===== src/rtl/nibble_serial_tx_pkg.sv =====
// Shared types and constants for the nibble serial transmitter.
// Define NIBBLE_TX_PARITY_EN to add an even-parity bit between data and stop.
package nibble_tx_pkg;

  typedef enum logic [2:0] {IDLE, START, DATA, PARITY, STOP} tx_state_t;

  localparam int   DATA_BITS = 4;
  localparam logic START_LVL = 1'b0;
  localparam logic STOP_LVL  = 1'b1;
  localparam logic IDLE_LVL  = 1'b1;

`ifdef NIBBLE_TX_PARITY_EN
  localparam int FRAME_BITS = DATA_BITS + 3;
`else
  localparam int FRAME_BITS = DATA_BITS + 2;
`endif

  function automatic logic even_parity(input logic [DATA_BITS-1:0] word);
    return ^word;
  endfunction

endpackage


===== src/rtl/nibble_serial_tx_if.sv =====
// Producer-side handshake plus serial line status for nibble_serial_tx.
interface nibble_serial_tx_if;

  logic [nibble_tx_pkg::DATA_BITS-1:0] din;
  logic                                din_valid;
  logic                                din_ready;
  logic                                tx;
  logic                                busy;
  logic                                done;

  modport master (
    output din, din_valid,
    input  din_ready, tx, busy, done
  );

  modport slave (
    input  din, din_valid,
    output din_ready, tx, busy, done
  );

endinterface


===== src/rtl/nibble_serial_tx_bit_timer.sv =====
// Bit-period divider: tick pulses on the last clk of each serial bit while run is high.
module bit_timer #(
  parameter int CLKS_PER_BIT = 4
) (
  input  logic clk,
  input  logic rst_n,
  input  logic run,
  output logic tick
);

  localparam int CNT_W = (CLKS_PER_BIT > 1) ? $clog2(CLKS_PER_BIT) : 1;

  logic [CNT_W-1:0] cnt_reg;
  logic [CNT_W-1:0] cnt_next;

  assign tick = run && (cnt_reg == CNT_W'(CLKS_PER_BIT - 1));

  always_comb begin
    cnt_next = cnt_reg + CNT_W'(1);
    if (!run || tick) begin
      cnt_next = '0;
    end
  end

  always_ff @(posedge clk or negedge rst_n) begin
    if (!rst_n) begin
      cnt_reg <= '0;
    end else begin
      cnt_reg <= cnt_next;
    end
  end

endmodule


===== src/rtl/nibble_serial_tx.sv =====
// Framed serial transmitter: start bit, 4 data bits LSB first, stop bit.
// Optional even-parity bit before stop when NIBBLE_TX_PARITY_EN is defined.
module nibble_serial_tx
  import nibble_tx_pkg::*;
#(
  parameter int CLKS_PER_BIT = 4
) (
  input  logic                clk,
  input  logic                rst_n,
  nibble_serial_tx_if.slave   bus
);

  localparam int BCNT_W = $clog2(DATA_BITS);

  tx_state_t              state_reg, state_next;
  logic [DATA_BITS-1:0]   shreg_reg, shreg_next;
  logic [BCNT_W-1:0]      bit_cnt_reg, bit_cnt_next;
  logic                   tx_reg, tx_next;
  logic                   done_reg, done_next;
  logic                   tick;
  logic                   accept;

  bit_timer #(
    .CLKS_PER_BIT (CLKS_PER_BIT)
  ) u_bit_timer (
    .clk   (clk),
    .rst_n (rst_n),
    .run   (state_reg != IDLE),
    .tick  (tick)
  );

  assign accept        = bus.din_valid && (state_reg == IDLE);
  assign bus.din_ready = (state_reg == IDLE);
  assign bus.busy      = (state_reg != IDLE);
  assign bus.tx        = tx_reg;
  assign bus.done      = done_reg;

`ifdef NIBBLE_TX_PARITY_EN
  logic parity_reg;

  always_ff @(posedge clk or negedge rst_n) begin
    if (!rst_n) begin
      parity_reg <= 1'b0;
    end else if (accept) begin
      parity_reg <= even_parity(bus.din);
    end
  end
`endif

  always_comb begin
    state_next   = state_reg;
    shreg_next   = shreg_reg;
    bit_cnt_next = bit_cnt_reg;
    done_next    = 1'b0;
    case (state_reg)
      IDLE: begin
        if (accept) begin
          state_next = START;
          shreg_next = bus.din;
        end
      end
      START: begin
        if (tick) begin
          state_next   = DATA;
          bit_cnt_next = '0;
        end
      end
      DATA: begin
        if (tick) begin
          shreg_next   = shreg_reg >> 1;
          bit_cnt_next = bit_cnt_reg + BCNT_W'(1);
          if (bit_cnt_reg == BCNT_W'(DATA_BITS - 1)) begin
`ifdef NIBBLE_TX_PARITY_EN
            state_next = PARITY;
`else
            state_next = STOP;
`endif
          end
        end
      end
`ifdef NIBBLE_TX_PARITY_EN
      PARITY: begin
        if (tick) begin
          state_next = STOP;
        end
      end
`endif
      STOP: begin
        if (tick) begin
          state_next = IDLE;
          done_next  = 1'b1;
        end
      end
      default: state_next = IDLE;
    endcase
  end

  // tx is driven from the upcoming state so the line changes exactly on the bit boundary.
  always_comb begin
    tx_next = IDLE_LVL;
    case (state_next)
      START:  tx_next = START_LVL;
      DATA:   tx_next = shreg_next[0];
`ifdef NIBBLE_TX_PARITY_EN
      PARITY: tx_next = parity_reg;
`endif
      STOP:   tx_next = STOP_LVL;
      default: tx_next = IDLE_LVL;
    endcase
  end

  always_ff @(posedge clk or negedge rst_n) begin
    if (!rst_n) begin
      state_reg   <= IDLE;
      shreg_reg   <= '0;
      bit_cnt_reg <= '0;
      tx_reg      <= IDLE_LVL;
      done_reg    <= 1'b0;
    end else begin
      state_reg   <= state_next;
      shreg_reg   <= shreg_next;
      bit_cnt_reg <= bit_cnt_next;
      tx_reg      <= tx_next;
      done_reg    <= done_next;
    end
  end

endmodule


===== src/flat_wrapper.sv =====
// flat-port wrapper written by rule: the top's interface ports become plain ports
module nibble_serial_tx_flat import nibble_tx_pkg::*;
#(
  parameter int CLKS_PER_BIT = 4
)
  (clk, rst_n, bus_din, bus_din_valid, bus_din_ready, bus_tx, bus_busy, bus_done);
  nibble_serial_tx_if bus_i ();
  input  logic clk;
  input  logic rst_n;
  input wire logic [$bits(bus_i.din)-1:0] bus_din;
  input wire logic [$bits(bus_i.din_valid)-1:0] bus_din_valid;
  output wire logic [$bits(bus_i.din_ready)-1:0] bus_din_ready;
  output wire logic [$bits(bus_i.tx)-1:0] bus_tx;
  output wire logic [$bits(bus_i.busy)-1:0] bus_busy;
  output wire logic [$bits(bus_i.done)-1:0] bus_done;
  assign bus_i.din = bus_din;
  assign bus_i.din_valid = bus_din_valid;
  assign bus_din_ready = bus_i.din_ready;
  assign bus_tx = bus_i.tx;
  assign bus_busy = bus_i.busy;
  assign bus_done = bus_i.done;
  nibble_serial_tx #(.CLKS_PER_BIT(CLKS_PER_BIT)) u_core (.clk(clk), .rst_n(rst_n), .bus(bus_i));
endmodule

===== config.mk =====
export PLATFORM = asap7
export DESIGN_NAME = nibble_serial_tx_flat
export DESIGN_NICKNAME = d
export VERILOG_FILES = /design/src/rtl/nibble_serial_tx_pkg.sv /design/src/rtl/nibble_serial_tx_if.sv /design/src/rtl/nibble_serial_tx_bit_timer.sv /design/src/rtl/nibble_serial_tx.sv /design/src/flat_wrapper.sv
export SDC_FILE = /design/constraint.sdc
export NUM_CORES = 1
export LEC_CHECK = 0
export ABC_AREA = 1
export BUFFER_PORTS_ARGS = -buffer_cell BUFx4_ASAP7_75t_R
export CAP_MARGIN = 20
export CORE_MARGIN = 1.2
export CORE_UTILIZATION = 55
export CORNER = BC
export CTS_CLUSTER_DIAMETER = 8
export DETAILED_ROUTE_END_ITERATION = 7
export PLACE_DENSITY = 0.78
export SLEW_MARGIN = 20
export SYNTH_ARGS = -nofsm -noshare
export SYNTH_HDL_FRONTEND = slang
export SYNTH_HIERARCHICAL = 1
export SYNTH_MINIMUM_KEEP_SIZE = 0
export SYNTH_SLANG_ARGS = --single-unit

===== constraint.sdc =====
# times in ps, capacitances in fF
create_clock -name clk -period 210 [get_ports clk]
set_input_delay 21 -clock clk [delete_from_list [all_inputs] [get_ports clk]]
set_output_delay 21 -clock clk [all_outputs]
set_load 1 [all_outputs]

# Yosys cells after proc, flatten, opt, wreduce, memory -nomap -nowiden
# Index checks and enable logic that the tools add are counted.
# Widths: inputs -> output; s select.
# word_totals
word_cells	45
ff_bits	13
output_inout_bits	4
inputBits	7
# classes
eq_ne	10
n_addsub	2
n_reduce_logical	10
muxes	16
# ops
op	n
$mux 3	5
$pmux 3 s4	1
$mux 4	2
$pmux 4 s2	1
$eq 3x1->1 const B	2
$eq 3x2->1 const B	2
$mux 2	3
$reduce_and 3->1	2
$add 2x1->2 const B	2
$eq 2x2->1 const B	2
$ne 2x2->1 const B	2
$pmux 2 s2	1
$reduce_bool 2->1	2
$eq 3x3->1 const B	1
$logic_not 3->1	1
$reduce_bool 3->1	1
$logic_and 1x1->1	2
$mux 1	2
$ne 2x1->1 const B	1
$pmux 1 s2	1
$logic_not 1->1	1
$logic_or 1x1->1	1

# Longest topological paths before layout
# Gate-level depths: netlist (run 1).
# logic_depth
word_depth	6
depth_mapped	10
depth_no_buf	8

# Modules after synthesis
# The synthesis (run 1) kept the hierarchy.
# by_module_without_submodules
module	cells_per_inst	n_inst	area_each_um2	seq_area_each_um2
nibble_serial_tx	69	1	9.652	4.170
bit_timer	9	1	1.531	0.758

# Worst setup path before layout (run 1)
# No wires, ideal clock.
# synth_path
path_kind	register -> register
startpoint	register u_core.state_reg[2]
endpoint	register u_core.tx_reg (netlist: u_core/bus.tx)
arrival_time_ps	190.8
required_time_ps	194.8
n_path_buf	1
setup_time_ps	15.2
synth_period_minus_slack_ps	206.0
slack_ps	4.0
path_stages_with_launch	10
cell_sequence	DFFASRHQNx1 > NAND3x2 > AND2x4 > BUFx2 > INVx1 > NOR2x1 > NOR2x1 > NOR2x1 > NOR3x1 > OAI21x1
# synth_via
elab_chain_cells	6
word_cells_on_any_way	19
classes_between	5 x eq/ne; 10 x mux; 4 x reduce/logical
# synth_rtl
element	line	source
start, declared	nibble_serial_tx.sv:15	tx_state_t state_reg, state_next;
start signal, assigned	nibble_serial_tx.sv:120	state_reg <= state_next;
$reduce_bool 3->1 *	n/a	
via bus_busy	flat_wrapper.sv:14	output wire logic [$bits(bus_i.busy)-1:0] bus_busy;
$logic_and 1x1->1 *	nibble_serial_tx_bit_timer.sv:16	assign tick = run && (cnt_reg == CNT_W'(CLKS_PER_BIT - 1));
via u_core.tick	nibble_serial_tx.sv:20	logic tick;
$mux 3 (on tied branches)	nibble_serial_tx.sv:89, nibble_serial_tx.sv:63, nibble_serial_tx.sv:69	
$pmux 3 s4	nibble_serial_tx.sv:55	case (state_reg)
$eq 3x2->1 or $eq 3x1->1 (tied branches)	nibble_serial_tx.sv:101	case (state_next)
$pmux 1 s2 *	nibble_serial_tx.sv:101	
via u_core.tx_next	nibble_serial_tx.sv:18	logic tx_reg, tx_next;
end signal, assigned	nibble_serial_tx.sv:123	tx_reg <= tx_next;
end, declared	nibble_serial_tx.sv:18	
# Mark *: on every way through the listed nets, which the timed path passes. The rest lies on a longest branch. The select of a mux whose other input is x is not followed.
# A chain may end at the register's enable or synchronous reset.

# Final worst setup path (run 1)
# layout_path
startpoint	register u_core.state_reg[0]
endpoint	register u_core.tx_reg (netlist: u_core/bus.tx)
# layout_via
elab_chain_cells	6
word_cells_on_any_way	19
classes_between	5 x eq/ne; 10 x mux; 4 x reduce/logical
# layout_rtl
element	line	source
$reduce_bool 3->1 *	nibble_serial_tx.sv:28	.run (state_reg != IDLE),
$logic_and 1x1->1 *	nibble_serial_tx_bit_timer.sv:16	
via u_core.tick	nibble_serial_tx.sv:20	
$mux 3 (on tied branches)	nibble_serial_tx.sv:89, nibble_serial_tx.sv:63, nibble_serial_tx.sv:69	
$pmux 3 s4	nibble_serial_tx.sv:55	
$eq 3x2->1 or $eq 3x1->1 (tied branches)	nibble_serial_tx.sv:101	
$pmux 1 s2 *	nibble_serial_tx.sv:101	
via u_core.tx_next	nibble_serial_tx.sv:18	
# Marked as above.

==> results of run 1 <==
area by class of cell:
cell class              instances  share of cell area [%]
clock buffers                   4                    2.09
inverters                      16                    5.44
multi-input cells              45                    37.2
flip-flops and latches         13                    35.4
well taps                      32                    6.69
tie cells                      13                    4.08
repair buffers                 13                    9.10
path summary, 6_finish.rpt:
| path | from | end | slack (ps) | cells after the start |
|---|---|---|---|---|
| setup / recovery | u_core/state_reg[0] | u_core/bus.tx | 27 | 8 |
| hold / removal | rst_n | u_core/state_reg[1] | 1 | 2 |
| setup reg to reg | u_core/state_reg[0] | u_core/bus.tx | 27 | 8 |
| hold reg to reg | u_core/shreg_reg[3] | u_core/shreg_reg[3] | 38 | 1 |
| max in group asynchronous | rst_n | u_core/bus.tx | 187 | 2 |
| min in group clk | bus_din[3] | u_core/shreg_reg[3] | 6 | 3 |
worst max-delay path, stage by stage, from the launching register on:
cell	delay [ps]
DFFASRHQNx1	59
NAND3x2	20
AND2x4	21
INVx1	13
NOR2x1	10
NOR2x1	9
NOR2x1	10
NOR3x1	15
OAI21x1	10
cells in the final DEF (no fill, tap or decap), types with 2 or more instances in the layout:
master | synthesis | final
AND2x2 | 3 | 3
AND2x4 | 2 | 2
AND3x1 | 3 | 3
AOI21x1 | 3 | 3
BUFx2 | 1 | 5
BUFx3 | 0 | 2
BUFx4 | 0 | 10
DFFASRHQNx1 | 13 | 13
INVx1 | 14 | 14
NAND2x1 | 4 | 4
NAND2x2 | 4 | 4
NOR2x1 | 9 | 9
NOR2x2 | 2 | 2
NOR3x1 | 2 | 2
OA21x2 | 3 | 3
OAI21x1 | 2 | 2
OAI22x1 | 2 | 2
OR2x2 | 2 | 2
TIEHIx1 | 2 | 13
timing repair:
item,in CTS,in global routing
hold endpoints to repair,13,0
resized for setup,0,0
hold buffers,1,0
cells by family (layout without fill, tap and decap cells):
| group | count (synthesis) | in the layout | synth area share (%) |
|---|---|---|---|
| AO/OA/AOI/OAI | 11 | 11 | 11.6 |
| XOR/XNOR | 1 | 1 | 1.43 |
| buffers and inverters | 18 | 33 | 8.74 |
| flip-flops | 13 | 13 | 44.1 |
| other | 2 | 13 | 0.782 |
| AND/OR/NAND/NOR | 33 | 33 | 33.4 |
power by group through the flow:
stage	Sequential, W	Clock [W]	Combinational, W
6_report	0.000171	0.0000545	0.000261
5_1_grt	0.000174	0.0000583	0.000276
4_1_cts	0.000171	0.0000561	0.000262
3_5_place_dp	0.000174	0	0.000260
3_3_place_gp	0.000173	0	0.000258
2_1_floorplan	0.000167	0	0.000220
per-layer routing:
layer | routed length, um | GRT usage [%] | vias up
M7 | 0 | 0 | -
M6 | 0 | 0 | 0
M5 | 9 | 2.11 | 0
M4 | 13 | 2.83 | 8
M3 | 77 | 8.74 | 27
M2 | 57 | 9.47 | 361
M1 | - | - | 274
synthesized netlist by cell type:
library cell and n:
NOR2x1 9, INVx1 14, XNOR2x2 1, AND2x2 3, OAI21x1 2, NOR3x1 2
INVx2 1, AND3x1 3, NOR2x2 2, AND4x2 1, TIEHIx1 2, AND2x4 2
AO32x1 1, NAND2x1 4, BUFx2 1, AOI21x1 3, BUFx6f 1, DFFASRHQNx1 13
OAI22x1 2, OR2x2 2, NAND3x2 1, INVx4 1, NAND2x2 4, OA21x2 3
metrics by stage:
stage               instances  hold slack [ps]
floorplan                  89            -4.79
global placement          131             29.7
detailed placement        131             29.8
CTS                       136            0.904
global route              136            0.645
finish                    136             1.25
==> results.toml, run 1 <==
[floorplanning]
die_width_um = 6.91
ioPinCount = 11
core.rowCount = 16
die_h_um = 6.91
coreArea_um2 = 19.1
initial_core_util_pct = 58.5
die_area_um2 = 47.7

[cells_and_area]
fillers = 108
multi_input_area_um2 = 5.19
antenna_cells = 0
fin_area_um2 = 13.9
final_core_util_pct = 72.9
largest_register_ffs = 4
drive_above_1_share_pct = 36.5
nets = 112
regArea_um2 = 4.93
syn_to_final_growth_pct = 24.6

[cts]
htree_levels = 1
cts_setup_buffers = 0
cts_buffer_depth = 2
numCtsBuffers = 3
cts_tree = "built"
clk_pin_slew_worst_paths_ps = 17
insertion_delay_ps = 30
clockRootBuffer = "BUFx2"
clock_sinks = 13

[grt]
grt_max_degree = 14
grt.overflow.total = 0
grt_pass1_vias = 691
grt.total_usage_pct = 4.69
grt_pass1_wl_um = 290

[logic_synthesis]
yosys.area.top_type = "DFFASRHQNx1"
synth_area_per_cell_um2 = 0.143
synth_top_area_share_pct = 44.1
yosysWarnings = 34
synth_cell_types = 24
synth_cells = 78
synth_seq_cells = 13
synth.cell_area_um2 = 11.2
ys_top_cells_by_area = "DFFASRHQNx1, NOR2x1, INVx1, NAND2x2, AOI21x1"
synth-seq-area-share_pct = 44.1

[min_path]
min_path_type = "primary input to asynchronous set/reset pin"

[timing]
fin_crit_sh_pct = 87.1
post-route-min-period_ps = 183
setup_tns_ps = 0
finalWorstSetupSlack_ps = 27.0
finClkSkew_ps = 2.36
rsz0062_at_grt = "false"
max_slew_margin_pct = 85.1
slew_viol_final = 0
hold_viol = 0
setup_viol = 0
max_freq_mhz = 5460
worstMarginPinSlew_ps = 47.8

[worst_setup_path]
required_ps = 226
cp-start-kind = "flop"
end_kind = "flop"
path_class = "flop to flop"
worstPathArrival_ps = 199
path_max_fanout = 7

[power_and_ir_drop]
ir_worst_vdd_mv = 12.8
power_per_cell_area_mw_per_mm2 = 34900
p_seq_share_pct = 35.2
combPwrFrac_pct = 53.6
power.share.switching_pct = 41.6
pwr-share-clk_pct = 11.2
power_switching_w = 0.000202
p_leak_nw = 6.90
p_int_w = 0.000284
total_power_w = 0.000486

[drt]
routedWlPerCell_um = 1.15
drc = 0
routed_wl_um = 157
vias = 670
ant_nets = 0
firstDrtPassIters = 2
vias_per_cell = 4.93
drtIter0Drc = 1

[placement]
placed_area_um2 = 13.6
place_ws_ps = 30.7
hpwl_um = 131
place_congestion = 0.475
port_buffers = 10

[flow_run]
drv_cap = 0

[run_status]
status = "complete, no violations"
Power figures use the tool's default switching activity.
==> inputs of run 2 (changes only) <==
--- a/config.mk
+++ b/config.mk
@@ -5,12 +5,13 @@
 export SDC_FILE = /design/constraint.sdc
 export NUM_CORES = 1
 export LEC_CHECK = 0
-export ABC_AREA = 1
+export ABC_AREA = 0
 export BUFFER_PORTS_ARGS = -buffer_cell BUFx4_ASAP7_75t_R
 export CAP_MARGIN = 20
 export CORE_MARGIN = 1.2
 export CORE_UTILIZATION = 55
 export CORNER = BC
+export CTS_BUF_LIST = BUFx4_ASAP7_75t_R BUFx8_ASAP7_75t_R
 export CTS_CLUSTER_DIAMETER = 8
 export DETAILED_ROUTE_END_ITERATION = 7
 export PLACE_DENSITY = 0.78
==> run 2 against run 1 <==
  * Global-route usage is 0.51 points higher
  * Via count is 11% higher
  * Clock skew is 0.99 ps lower
  * Worst hold slack better by 0.72 ps
  * Utilization is 4.7 points higher
  * Total power is 2.7% lower
  * Final cell count is 2.9% lower
  * Sequential power is 7% lower
  * Register-to-register slack worse by 14 ps
  * Synthesized cell count is 5.1% lower
  * Wire length is 8.9% higher
  * Critical endpoint is now u_core/bit_cnt_reg[1]
==> results.toml, run 2 <==
[worst_setup_path]
crit_chain = "AND3x4, INVx4, AND3x1, BUFx3, AND5x1, AOI21x1, OAI22x1"
end_kind = "flop"
path_class = "flop to flop"
required_ps = 233
cp-start-kind = "flop"
max_stage_delay_ps = 45
cpMaxStageDelayCell = "DFFASRHQNx1"
worstPathArrival_ps = 220
path_max_fanout = 7

[cts]
cts_setup_buffers = 0
clock_sinks = 13
holdBufCountCts = 3
cts_resized = 0
clockRootBuffer = "BUFx4"
cts_tree = "built"
numCtsBuffers = 3
clk_pin_slew_worst_paths_ps = 13
cts_buffer_depth = 2
insertion_delay_ps = 36
htree_levels = 1

[logic_synthesis]
yosysWarnings = 34
synth-simple-area-share_pct = 19.4
synth-seq-area-share_pct = 46.8
synthTopCellsByCount = "DFFASRHQNx1, INVx1, AND3x1, AO21x1"
synth.cell_area_um2 = 10.5
synth_top_area_share_pct = 46.8
synth_xor_area_share_pct = 1.66
synth_cell_types = 27
async_reset_ff_share_pct = 100
ys_top_cells_by_area = "DFFASRHQNx1, AND3x1, AO21x1, INVx1, AO22x1"
synthAdderAreaFrac_pct = 0
synth_comb_area_leader = "compound AO/OA/AOI/OAI gates"
synth_compound_area_share_pct = 19.9
synth.most_common_cell = "DFFASRHQNx1"
synth_area_per_cell_um2 = 0.142
synth_seq_cells = 13
yosys.area.top_type = "DFFASRHQNx1"
synth_cells = 74
ys.flop_type = "DFFASRHQNx1"

[power_and_ir_drop]
power.share.switching_pct = 35.4
power_switching_w = 0.000168
pwr-share-clk_pct = 15.8
ir_worst_vdd_mv = 10.1
power_per_cell_area_mw_per_mm2 = 34800
combPwrFrac_pct = 50.6
p_leak_nw = 6.78
p_int_w = 0.000305
p_seq_share_pct = 33.6

[timing]
fin_crit_sh_pct = 93.7
hold_viol = 0
setup_viol = 0
max_freq_mhz = 5080
finClkSkew_ps = 1.37
setup_tns_ps = 0
rsz0062_at_grt = "false"
slew_viol_final = 0
worstMarginPinSlew_ps = 37.9
post-route-min-period_ps = 197
max_slew_margin_pct = 88.2

[drt]
routed_wl_um = 171
vias = 742
drtIter0Drc = 36
routedWlPerCell_um = 1.30
ant_nets = 0
firstDrtPassIters = 2
drc = 0
vias_per_cell = 5.62

[cells_and_area]
syn_to_final_growth_pct = 28.9
final_core_util_pct = 77.6
final_common_cell = "BUFx4"
nets = 110
antenna_cells = 0
largest_register_ffs = 4
final_cells = 132
drive_above_1_share_pct = 37.3
final_cell_mix = "BUFx4, DFFASRHQNx1, TIEHIx1, INVx1, AO21x1"

[floorplanning]
core.rowCount = 15
ioPinCount = 11
die_h_um = 6.77
die_area_um2 = 45.9
die_width_um = 6.77
initial_core_util_pct = 60.2
coreArea_um2 = 17.5

[placement]
place_congestion = 0.516
placed_cells = 125
port_buffers = 10
hpwl_um = 130

[grt]
grt_most_used_layer = "M2"
global_route.usage.m3_pct = 10.3
m4_usage_pct = 2.31
globalRoutem2Util_pct = 10.5
grt_pass1_vias = 702
grt.total_usage_pct = 5.20
grt_max_degree = 13
grt_pass1_wl_um = 288
grt.overflow.total = 0

[flow_run]
drv_cap = 0

[run_status]
status = "complete, no violations"

[min_path]
min_path_type = "primary input to asynchronous set/reset pin"
==> run 2: final timing paths <==
kind	slack (ps)	to	startpoint	depth (start not counted)
worst min-delay path	2	u_core/bus.tx	rst_n	3
worst max register to register	13	u_core/bit_cnt_reg[1]	u_core/state_reg[0]	7
worst max-delay path	13	u_core/bit_cnt_reg[1]	u_core/state_reg[0]	7
worst min register to register	44	u_core/bit_cnt_reg[1]	u_core/bit_cnt_reg[1]	1
max in group asynchronous	173	u_core/state_reg[2]	rst_n	4
min in group clk	4	u_core/shreg_reg[3]	bus_din[3]	2
==> run 2: per-layer routing <==
layer / vias up / part of all wire (%) / wire length [um]
M7: - / 0 / 0
M6: 0 / 0 / 0
M5: 0 / 5.8 / 10
M4: 8 / 9.4 / 16
M3: 36 / 48 / 82
M2: 410 / 36 / 62
M1: 288 / - / -
==> run 2: cell families (layout without fill, tap and decap cells) <==
| kind of cell | after synthesis | after routing |
|---|---|---|
| simple gates | 21 | 21 |
| other cells | 2 | 13 |
| compound gates | 18 | 18 |
| flops | 13 | 13 |
| xor+xnor | 1 | 1 |
| buf+inv | 19 | 36 |
==> run 2: final cells by class <==
type                    instances  area [um2]
flip-flops and latches         13        4.93
multi-input cells              40        4.43
fillers                        82        3.92
repair buffers                 17        1.59
well taps                      30       0.875
inverters                      15       0.773
tie cells                      13       0.569
clock buffers                   4       0.408
==> run 2: stage by stage <==
stage | hold WS (ps) | worst slack (ps) | area (um2) | total power [W]
2_1_floorplan | -4.79 | 5.96 | 11.2 | 0.000364
3_3_place_gp | 29.7 | 18.0 | 12.9 | 0.000397
3_5_place_dp | 29.9 | 15.6 | 12.9 | 0.000398
4_1_cts | 1.30 | 14.5 | 13.6 | 0.000475
5_1_grt | 1.79 | 9.57 | 13.6 | 0.000492
6_report | 1.96 | 13.3 | 13.6 | 0.000473
==> run 2: critical path, delay by kind of cell (launching register included) <==
family / cells / cell delay (ps)
AND/OR/NAND/NOR: 3 / 89
flip-flops: 1 / 45
buffers and inverters: 2 / 29
AO/OA/AOI/OAI: 2 / 19
==> run 2: power by group through the flow <==
stage / clock network [W] / registers, W / logic [W]
after floorplan: 0 / 0.000158 / 0.000207
after global placement: 0 / 0.000160 / 0.000237
after detailed placement: 0 / 0.000161 / 0.000237
after CTS: 0.0000754 / 0.000159 / 0.000240
after global routing: 0.0000784 / 0.000161 / 0.000253
final: 0.0000748 / 0.000159 / 0.000239
